<file path="config.mk">
export PLATFORM = asap7
export DESIGN_NAME = hex_keypad_scanner
export DESIGN_NICKNAME = d
export VERILOG_FILES = /design/src/rtl/hex_keypad_scanner.sv
export SDC_FILE = /design/constraint.sdc
export NUM_CORES = 1
export LEC_CHECK = 0
export BUFFER_PORTS_ARGS = -buffer_cell BUFx2_ASAP7_75t_R
export CAP_MARGIN = 20
export CORE_ASPECT_RATIO = 1.5
export CORE_MARGIN = 1
export CORE_UTILIZATION = 60
export CORNER = BC
export DETAILED_ROUTE_END_ITERATION = 8
export GPL_ROUTABILITY_DRIVEN = 1
export PLACE_DENSITY = 0.81
export SLEW_MARGIN = 40
export SYNTH_ARGS = -nofsm -noshare
export SYNTH_HDL_FRONTEND = slang
export SYNTH_SLANG_ARGS = --single-unit
export TNS_END_PERCENT = 30
</file>
<file path="constraint.sdc">
# times in ps, capacitances in fF
create_clock -name clk -period 250 [get_ports clk]
set_input_delay 12.5 -clock clk [delete_from_list [all_inputs] [get_ports clk]]
set_output_delay 12.5 -clock clk [all_outputs]
set_load 1 [all_outputs]
</file>
<file path="src/rtl/hex_keypad_scanner.sv">
`default_nettype none
// ============================================================================
// hex_keypad_scanner : 4x4 matrix keypad scanner with debounce and hex encode
// Revision: 1.0
// ============================================================================
module hex_keypad_scanner #(
  parameter int SCAN_DIV       = 16000,
  parameter int DEBOUNCE_SCANS = 8
) (
  input  logic       clk,
  input  logic       resetn,
  input  logic [3:0] row,
  output logic [3:0] col,
  output logic       key_valid,
  output logic [3:0] key_code,
  output logic       key_down
);

  localparam int CW = (SCAN_DIV > 1) ? $clog2(SCAN_DIV) : 1;
  localparam int DW = $clog2(DEBOUNCE_SCANS + 1);
  localparam logic [CW-1:0] SLOT_LAST = CW'(SCAN_DIV - 1);
  localparam logic [DW-1:0] DEB_LAST  = DW'(DEBOUNCE_SCANS);
  localparam logic [DW-1:0] DEB_ONE   = DW'(1);

  typedef enum logic [1:0] {
    SCAN    = 2'd0,
    PRESS   = 2'd1,
    HELD    = 2'd2,
    RELEASE = 2'd3
  } state_t;

  state_t        state;
  logic [1:0]    rst_sync;
  logic          rst_n;
  logic [3:0]    row_s1;
  logic [3:0]    rs;
  logic [CW-1:0] slot_cnt;
  logic [DW-1:0] deb_cnt;
  logic [DW-1:0] deb_next;
  logic [1:0]    col_idx;
  logic [1:0]    row_idx;
  logic [3:0]    low;
  logic          single;
  logic          sample;
  logic [1:0]    cur_row;

  function automatic logic [1:0] row_enc(input logic [3:0] l);
    case (l)
      4'b0001: row_enc = 2'd0;
      4'b0010: row_enc = 2'd1;
      4'b0100: row_enc = 2'd2;
      default: row_enc = 2'd3;
    endcase
  endfunction

  function automatic logic [3:0] code_lut(input logic [3:0] idx);
    case (idx)
      4'h0: code_lut = 4'h1;  4'h1: code_lut = 4'h2;
      4'h2: code_lut = 4'h3;  4'h3: code_lut = 4'hA;
      4'h4: code_lut = 4'h4;  4'h5: code_lut = 4'h5;
      4'h6: code_lut = 4'h6;  4'h7: code_lut = 4'hB;
      4'h8: code_lut = 4'h7;  4'h9: code_lut = 4'h8;
      4'hA: code_lut = 4'h9;  4'hB: code_lut = 4'hC;
      4'hC: code_lut = 4'hE;  4'hD: code_lut = 4'h0;
      4'hE: code_lut = 4'hF;  default: code_lut = 4'hD;
    endcase
  endfunction

  // Reset asserts asynchronously but releases two clocks after resetn rises.
  always_ff @(posedge clk or negedge resetn) begin
    if (!resetn) rst_sync <= 2'b00;
    else         rst_sync <= {rst_sync[0], 1'b1};
  end
  assign rst_n = rst_sync[1];

  always_ff @(posedge clk or negedge rst_n) begin
    if (!rst_n) begin
      row_s1 <= 4'hF;
      rs     <= 4'hF;
    end else begin
      row_s1 <= row;
      rs     <= row_s1;
    end
  end

  assign low      = ~rs;
  assign single   = (low != 4'd0) && ((low & (low - 4'd1)) == 4'd0);
  assign cur_row  = row_enc(low);
  assign sample   = (slot_cnt == SLOT_LAST);
  assign deb_next = deb_cnt + DEB_ONE;
  assign col      = ~(4'b0001 << col_idx);

  always_ff @(posedge clk or negedge rst_n) begin
    if (!rst_n) begin
      state     <= SCAN;
      slot_cnt  <= '0;
      deb_cnt   <= '0;
      col_idx   <= 2'd0;
      row_idx   <= 2'd0;
      key_valid <= 1'b0;
      key_code  <= 4'h0;
      key_down  <= 1'b0;
    end else begin
      key_valid <= 1'b0;
      slot_cnt  <= sample ? '0 : slot_cnt + CW'(1);
      if (sample) begin
        case (state)
          SCAN: begin
            if (single) begin
              row_idx <= cur_row;
              deb_cnt <= DEB_ONE;
              if (DEB_LAST == DEB_ONE) begin
                key_code  <= code_lut({cur_row, col_idx});
                key_valid <= 1'b1;
                key_down  <= 1'b1;
                state     <= HELD;
              end else begin
                state <= PRESS;
              end
            end else begin
              col_idx <= col_idx + 2'd1;
            end
          end
          PRESS: begin
            if (single && (cur_row == row_idx)) begin
              deb_cnt <= deb_next;
              if (deb_next == DEB_LAST) begin
                key_code  <= code_lut({row_idx, col_idx});
                key_valid <= 1'b1;
                key_down  <= 1'b1;
                state     <= HELD;
              end
            end else begin
              deb_cnt <= '0;
              col_idx <= col_idx + 2'd1;
              state   <= SCAN;
            end
          end
          HELD: begin
            if (!single) begin
              deb_cnt <= DEB_ONE;
              if (DEB_LAST == DEB_ONE) begin
                key_down <= 1'b0;
                col_idx  <= col_idx + 2'd1;
                state    <= SCAN;
              end else begin
                state <= RELEASE;
              end
            end
          end
          default: begin
            // Any single row, latched or not, means the key is still considered held.
            if (!single) begin
              deb_cnt <= deb_next;
              if (deb_next == DEB_LAST) begin
                deb_cnt  <= '0;
                key_down <= 1'b0;
                col_idx  <= col_idx + 2'd1;
                state    <= SCAN;
              end
            end else begin
              state <= HELD;
            end
          end
        endcase
      end
    end
  end

endmodule
`default_nettype wire
</file>
==> results of run 1 <==
-- where the power goes --
part / internal [uW] / leakage [uW] / switching, uW
Clock: 56.8 / 0.000511 / 78.4
Combinational: 13.3 / 0.0139 / 19.2
Sequential: 153 / 0.00428 / 1.75
-- registers in the layout, indices dropped and copies added, names as in the netlist --
signal	flops
slot_cnt	14
deb_cnt	4
key_code	4
row_s1	4
rs	4
col_idx	2
row_idx	2
rst_sync	2
state	2
key_down	1
key_valid	1
-- stage by stage --
stage               area, um2   util
detailed placement       35.8  0.718
CTS                      37.7  0.755
floorplan                32.5      -
finish                   37.7  0.755
global placement         35.8  0.718
global route             37.7  0.755
-- kinds of logic after synthesis --
logic type | synth area share
AND/OR/NAND/NOR | 0.227
buffers and inverters | 0.0717
flip-flops | 0.494
AO/OA/AOI/OAI | 0.144
XOR/XNOR | 0.0575
adder cells (fa/ha/maj) | 0.00427
other | 0.00142
-- cell type report --
type,instances,area [um2],area share
repair buffers,46,3.57,0.0948
well taps,64,1.87,0.0495
multi-input cells,124,13.3,0.353
clock buffers,6,0.598,0.0159
tie cells,41,1.79,0.0476
flip-flops and latches,40,15.2,0.402
inverters,30,1.31,0.0348
clock inverters,1,0.0875,0.00232
-- worst paths after layout --
| kind | start | to | slack (ps) | depth (start not counted) |
|---|---|---|---|---|
| max | slot_cnt[10]$_DFF_PN0_ | deb_cnt[1]$_DFFE_PN0P_ | 9 | 6 |
| min | row[1] | row_s1[1]$_DFF_PN1_ | 5 | 4 |
| max reg2reg | slot_cnt[10]$_DFF_PN0_ | deb_cnt[1]$_DFFE_PN0P_ | 9 | 6 |
| min reg2reg | row_s1[3]$_DFF_PN1_ | rs[3]$_DFF_PN1_ | 32 | 1 |
| max in group asynchronous | rst_sync[1]$_DFF_PN0_ | key_code[1]$_DFFE_PN0P_ | 129 | 2 |
| min in group asynchronous | resetn | rst_sync[1]$_DFF_PN0_ | 9 | 5 |
-- routing by layer --
metal	routed length, um	vias up	track usage
M1	-	806	-
M2	165	1126	0.157
M3	264	92	0.170
M4	42	8	0.0218
M5	7	0	0.0214
M6	0	0	0
M7	0	-	0
-- worst max-delay path, cell delays in order, from the launching register on --
cell and delay (ps):
DFFASRHQNx1 50, OR4x1 37, OR4x1 34, OR2x2 30
OR3x1 38, NOR2x1 14, AO221x1 21
-- cell usage after synthesis --
master | number | area share
AND2x2 | 10 | 0.028
AND3x1 | 6 | 0.017
AND4x1 | 2 | 0.0066
AND5x1 | 1 | 0.0038
AO21x1 | 13 | 0.037
AO221x1 | 3 | 0.014
AO22x1 | 2 | 0.0085
AO31x2 | 1 | 0.0076
AOI211x1 | 1 | 0.0057
AOI21x1 | 1 | 0.0038
AOI221x1 | 1 | 0.0066
AOI22x1 | 1 | 0.0047
BUFx2 | 9 | 0.021
BUFx3 | 1 | 0.0028
BUFx6f | 1 | 0.0047
DFFASRHQNx1 | 40 | 0.49
INVx1 | 30 | 0.043
MAJx2 | 1 | 0.0043
NAND2x1 | 13 | 0.037
NOR2x1 | 6 | 0.017
NOR3x1 | 4 | 0.021
OA211x2 | 4 | 0.015
OA21x2 | 5 | 0.017
OAI21x1 | 5 | 0.019
OAI22x1 | 1 | 0.0047
OR2x2 | 7 | 0.020
OR3x1 | 16 | 0.046
OR3x2 | 1 | 0.0033
OR4x1 | 6 | 0.020
OR5x1 | 2 | 0.0076
TIEHIx1 | 1 | 0.0014
XNOR2x2 | 6 | 0.031
XOR2x2 | 5 | 0.026
==> results_dict.tcl, run 1 <==
set metrics [dict create \
    cp-start-kind "flop" \
    synth_warnings 1 \
    start_util 0.615 \
    ys_ff_latch 40 \
    root_buffer "BUFx2" \
    critPathMaxFanout 10 \
    tritoncts "built" \
    cts_sinks 40 \
    critPathArrivalTime_ps 267 \
    port_buffers 15 \
    power_density_nw_per_um2 8560 \
    rows 32 \
    peakVddDrop_v 0.00428 \
    skew_ps 3.77 \
    hold_buffers 16 \
    wl_um 479 \
    drcViolationCount 0 \
    grt_max_degree 27 \
    syn_area_um2 30.7 \
    gp_congestion 0.533 \
    setup-violations-final 0 \
    place_inst 329 \
    cts_buffer_depth 2 \
    worstMarginPinSlew_ps 97.9 \
    io_pins 16 \
    grt_pass1_wl_um 812 \
    worst_hold_slack_ps 5.42 \
    yosysUniqueCellTypes 33 \
    p_leak_uw 0.0187 \
    final_nets 294 \
    detail-route-antenna-nets 0 \
    maxSlewViolCount 0 \
    fin_setup_tns_ps 0 \
    die_area_um2 84.4 \
    final_cells 352 \
    die_width_um 7.84 \
    hold_violations 0 \
    vias 2032 \
    fmax_mhz 4160 \
    first_global_vias 1908 \
    core_um2 49.9 \
    endpoint_kind "flop" \
    outcome "finished clean" \
    cts_resized 0 \
    syn_to_final_growth_pct 22.7 \
    layout_min_cycle_time_ps 241 \
    drtPass1Iterations 2 \
    cts_setup_buffers 0 \
    slew_headroom 0.694 \
    n_fill_cell 251 \
    first_iter_violations 59 \
    layout_commonest_cell "TIEHIx1" \
    setup_ws_ps 9.41 \
    die_h_um 10.8 \
    routedWlPerCell_um 1.36 \
    pre_cts_ws_ps 15.1 \
    cts_made_buffers 5 \
    p_total_uw 322 \
    crit_type "flop to flop" \
    max-cap-violations 0 \
    synthCells 206 \
    ys_seq_area_frac 0.494 \
    layout-drive-gt1-share 0.323 \
    syn_area_per_cell_um2 0.149 \
    rsz0062_at_grt "false" \
    path_clk_slew_ps 27 \
    insertion_delay_ps 39 \
    viasPerCell 5.77 \
    fin_crit_sh 0.962 \
    grt.overflow.total 0 \
    cp_data_required_time_ps 276 \
    place.detailed.hpwl_um 363 \
    grt_usage 0.0760 \
    most-common-layout-cells "TIEHIx1, DFFASRHQNx1, BUFx2, INVx1, OR3x1" \
    h-tree-depth 2 \
    hp-class "input pin to flop" \
    diodes 0 \
]
Power figures use the tool's default switching activity.
==> run 2: changes to the inputs <==
==> constraint.sdc (replaced) <==
# times in ps, capacitances in fF
create_clock -name clk -period 250 [get_ports clk]
set_input_delay 25 -clock clk [delete_from_list [all_inputs] [get_ports clk]]
set_output_delay 25 -clock clk [all_outputs]
set_load 1 [all_outputs]
==> results_dict.tcl, run 2 (synthesis results as in run 1) <==
set metrics [dict create \
    outcome "finished clean" \
    hp-class "input pin to flop" \
    io_pins 16 \
    cp-start-kind "flop" \
    critPathMaxFanout 10 \
    endpoint_kind "flop" \
    syn_to_final_growth_pct 21.6 \
    root_buffer "BUFx2" \
    fmax_mhz 4170 \
    wl_um 469 \
    insertion_delay_ps 40 \
    max-cap-violations 0 \
    fin_crit_sh 0.960 \
    grt.overflow.total 0 \
    port_buffers 15 \
    place.detailed.hpwl_um 363 \
    cts_buffer_depth 2 \
    grt_max_degree 27 \
    p_leak_uw 0.0185 \
    slowest_stage "DFFASRHQNx1" \
    routedWlPerCell_um 1.35 \
    layout_min_cycle_time_ps 240 \
    drtPass1Iterations 3 \
    worstMarginPinSlew_ps 95.2 \
    drcViolationCount 0 \
    tritoncts "built" \
    crit_path_max_incr_delay_ps 50 \
    grt_usage 0.0745 \
    vias 1994 \
    largest_reg_flops 14 \
    viasPerCell 5.75 \
    critPathArrivalTime_ps 266 \
    largest-register "slot_cnt" \
    diodes 0 \
    gp_congestion 0.533 \
    peakVddDrop_v 0.00428 \
    most-common-layout-cells "TIEHIx1, DFFASRHQNx1, BUFx2, INVx1, OR3x1" \
    path_cells "OR4x1, OR4x1, OR2x2, OR3x1, NOR2x1, AO221x1" \
    crit_type "flop to flop" \
    rows 32 \
    start_util 0.615 \
    core_um2 49.9 \
    cp_data_required_time_ps 276 \
    cts_sinks 40 \
    layout_commonest_cell "TIEHIx1" \
    cts_resized 0 \
    detail-route-antenna-nets 0 \
    fin_setup_tns_ps 0 \
    slew_headroom 0.702 \
    die_area_um2 84.4 \
    p_total_uw 320 \
    maxSlewViolCount 0 \
    critPathMostFrequentCell "OR4x1" \
    cts_made_buffers 5 \
    final_nets 289 \
    path_clk_slew_ps 27 \
    layout-drive-gt1-share 0.311 \
    first_iter_violations 54 \
    skew_ps 3.90 \
    first_global_vias 1865 \
    power_density_nw_per_um2 8590 \
    rsz0062_at_grt "false" \
    grt_pass1_wl_um 793 \
    setup-violations-final 0 \
    hold_violations 0 \
    h-tree-depth 2 \
    die_width_um 7.84 \
    die_h_um 10.8 \
]
## run 2: cell count changes in the layout (fill, tap and decap cells not counted)
cell,delta
BUFx2,-5
## run 2: critical path: cells and delay by family (launching register included)
kind	cells	cell delay [ps]
AND/OR/NAND/NOR	5	153
flip-flops	1	50
AO/OA/AOI/OAI	1	21
## run 2: where the power goes
part	total, uW	leakage [uW]	internal [uW]	switching (uW)
clock	135	0.000511	56.8	78.3
sequential	155	0.00428	153	1.72
combinational	30.7	0.0137	12.0	18.6
## run 2: metrics by stage
step                cell area [um2]  instances  worst slack, ps   util  hold WS (ps)
CTS                            37.3        347             9.94  0.748          4.96
finish                         37.3        347             10.0  0.748          5.83
detailed placement             35.8        329             15.1  0.718          18.4
global route                   37.3        347             2.18  0.748          3.81
global placement               35.8        329             18.8  0.718          18.3
floorplan                      32.5        246             8.95      -          8.10
## run 2: worst paths after layout
kind | slack [ps] | depth (start not counted) | end | startpoint
setup / recovery | 10 | 6 | deb_cnt[1]$_DFFE_PN0P_ | slot_cnt[10]$_DFF_PN0_
hold / removal | 6 | 3 | row_s1[0]$_DFF_PN1_ | row[0]
setup reg to reg | 10 | 6 | deb_cnt[1]$_DFFE_PN0P_ | slot_cnt[10]$_DFF_PN0_
hold reg to reg | 32 | 1 | rs[3]$_DFF_PN1_ | row_s1[3]$_DFF_PN1_
max in group asynchronous | 129 | 2 | key_code[1]$_DFFE_PN0P_ | rst_sync[1]$_DFF_PN0_
min in group asynchronous | 9 | 4 | rst_sync[0]$_DFF_PN0_ | resetn
## run 2: layout make-up
class                   instances  area [um2]
clock buffers                   6       0.598
well taps                      64        1.87
flip-flops and latches         40        15.2
inverters                      30        1.31
tie cells                      41        1.79
multi-input cells             124        13.3
repair buffers                 41        3.21
clock inverters                 1      0.0875
fillers                       262        12.6
## run 2: repair_timing
action / in CTS / in global routing
hold buffers: 11 / 0
endpoints found under the hold margin: 6 / 0
setup buffers: 0 / 0
## run 2: metal layers
metal  GRT usage  vias up  wire length [um]
M2         0.152     1091               163
M4        0.0218       12                42
M1             -      796                 -
M5        0.0214        0                 8
M3         0.166       95               254
M7             0        -                 0
M6             0        0                 0
==> run 3: changes to the inputs <==
--- a/config.mk
+++ b/config.mk
@@ -9,11 +9,14 @@
 export CAP_MARGIN = 20
 export CORE_ASPECT_RATIO = 1.5
 export CORE_MARGIN = 1
-export CORE_UTILIZATION = 60
+export CORE_UTILIZATION = 62
 export CORNER = BC
+export CTS_BUF_LIST = BUFx4_ASAP7_75t_R
 export DETAILED_ROUTE_END_ITERATION = 8
 export GPL_ROUTABILITY_DRIVEN = 1
-export PLACE_DENSITY = 0.81
+export PLACE_DENSITY = 0.83
+export RECOVER_POWER = 25
+export SETUP_SLACK_MARGIN = 30.0
 export SLEW_MARGIN = 40
 export SYNTH_ARGS = -nofsm -noshare
 export SYNTH_HDL_FRONTEND = slang
==> results_dict.tcl, run 3 (synthesis results as in run 1) <==
set metrics [dict create \
    layout_commonest_cell "TIEHIx1" \
    peakVddDrop_v 0.00479 \
    start_util 0.647 \
    max-cap-violations 0 \
    cp-start-kind "flop" \
    drtPass1Iterations 3 \
    setup-violations-final 0 \
    die_h_um 10.6 \
    cp-endpoint "row_idx[0]$_DFFE_PN0P_" \
    final_nets 303 \
    largest-register "slot_cnt" \
    critPathArrivalTime_ps 258 \
    first_iter_violations 49 \
    crit_type "flop to flop" \
    fin_setup_tns_ps 0 \
    gp_congestion 0.521 \
    routedWlPerCell_um 1.51 \
    maxSlewViolCount 0 \
    critPathMaxFanout 6 \
    first_global_vias 2005 \
    multiInputGateArea_um2 13.4 \
    wl_um 545 \
    fmax_mhz 4570 \
    root_buffer "BUFx4" \
    r2r-end "row_idx[0]$_DFFE_PN0P_" \
    die_area_um2 82.3 \
    worstMarginPinSlew_ps 143 \
    r2r_start "slot_cnt[12]$_DFF_PN0_" \
    endpoint_kind "flop" \
    setup_ws_ps 31.3 \
    die_width_um 7.75 \
    fin_crit_sh 0.875 \
    grt.overflow.total 0 \
    fin_util 0.814 \
    grt_pass1_wl_um 889 \
    port_buffers 15 \
    h-tree-depth 2 \
    syn_to_final_growth_pct 25.8 \
    viasPerCell 5.81 \
    rsz0062_at_grt "true" \
    n_fill_cell 214 \
    cp_data_required_time_ps 289 \
    largest_reg_flops 14 \
    slew_headroom 0.554 \
    layout-drive-gt1-share 0.349 \
    hold_violations 0 \
    seq_area_um2 15.2 \
    vias 2093 \
    outcome "finished clean" \
    drcViolationCount 0 \
    power_density_nw_per_um2 8380 \
    pre_cts_ws_ps 14.9 \
    tritoncts "built" \
    cts_buffer_depth 2 \
    final_cell_area_um2 38.6 \
    rows 31 \
    most-common-layout-cells "TIEHIx1, DFFASRHQNx1, INVx1, BUFx3, BUFx2" \
    cts_sinks 40 \
    grt_max_degree 22 \
    path_clk_slew_ps 18 \
    cts_made_buffers 5 \
    place_area_um2 35.7 \
    detail-route-antenna-nets 0 \
    hp-class "input pin to flop" \
    io_pins 16 \
    worstSetupStartpoint "slot_cnt[12]$_DFF_PN0_" \
    final_cells 360 \
    grt_usage 0.0850 \
    place_inst 326 \
    core_um2 47.5 \
    skew_ps 2.40 \
    diodes 0 \
    place.detailed.hpwl_um 386 \
    layout_min_cycle_time_ps 219 \
    reg2reg_slack_ps 31 \
    insertion_delay_ps 42 \
    reg2reg_depth 6 \
    p_leak_uw 0.0208 \
]
-- run 3: how the worst min path moves through the flow --
stage            from                    end  slack (ps)  cells past startpoint
3_3_place_gp   resetn  rst_sync[1]$_DFF_PN0_          18                      1
5_1_grt        row[1]    row_s1[1]$_DFF_PN1_           2                      3
3_5_place_dp   resetn  rst_sync[0]$_DFF_PN0_          18                      1
2_1_floorplan  resetn  rst_sync[0]$_DFF_PN0_           8                      0
4_1_cts        row[1]    row_s1[1]$_DFF_PN1_           3                      3
6_report       row[0]    row_s1[0]$_DFF_PN1_           3                      3
-- run 3: critical path, cell delays in order (launching register included) --
cell and delay (ps):
DFFASRHQNx1 47, OR4x1 32, OR4x1 32, OR2x6 23
OR4x1 37, OR4x1 29, AND2x2 15
-- run 3: power by group --
| group | switching, uW | internal, uW | total (uW) |
|---|---|---|---|
| clock network | 82.8 | 53.9 | 137 |
| registers | 1.89 | 154 | 155 |
| logic | 19.3 | 12.0 | 31.3 |
| total | 104 | 220 | 324 |
-- run 3: final cells by class --
class	instances	area share
Clock buffer	5	0.0132
Clock inverter	3	0.00566
Inverter	30	0.0340
Multi-Input combinational cell	124	0.347
Sequential cell	40	0.393
Tap cell	62	0.0468
Tie cell	41	0.0464
Timing Repair Buffer	55	0.114
-- run 3: repair_timing --
item                                    4_1_cts  5_1_grt
endpoints found under the setup margin        9        3
pin swaps                                     6        3
setup buffers                                 9        6
hold endpoints to repair                      6        0
gates resized for setup                       2        0
hold buffers                                 11        0
-- run 3: metrics by stage --
step / hold WS, ps / total power (uW)
global placement: 18.2 / 186
CTS: 3.07 / 323
floorplan: 8.10 / 181
detailed placement: 18.3 / 187
finish: 3.45 / 324
global route: 2.45 / 333
-- run 3: per-layer routing --
layer | vias up | wire (um) | GRT usage
M1 | 825 | - | -
M2 | 1158 | 162 | 0.151
M3 | 98 | 335 | 0.209
M4 | 12 | 35 | 0.0209
M5 | 0 | 12 | 0.0258
M6 | 0 | 0 | 0
M7 | - | 0 | 0
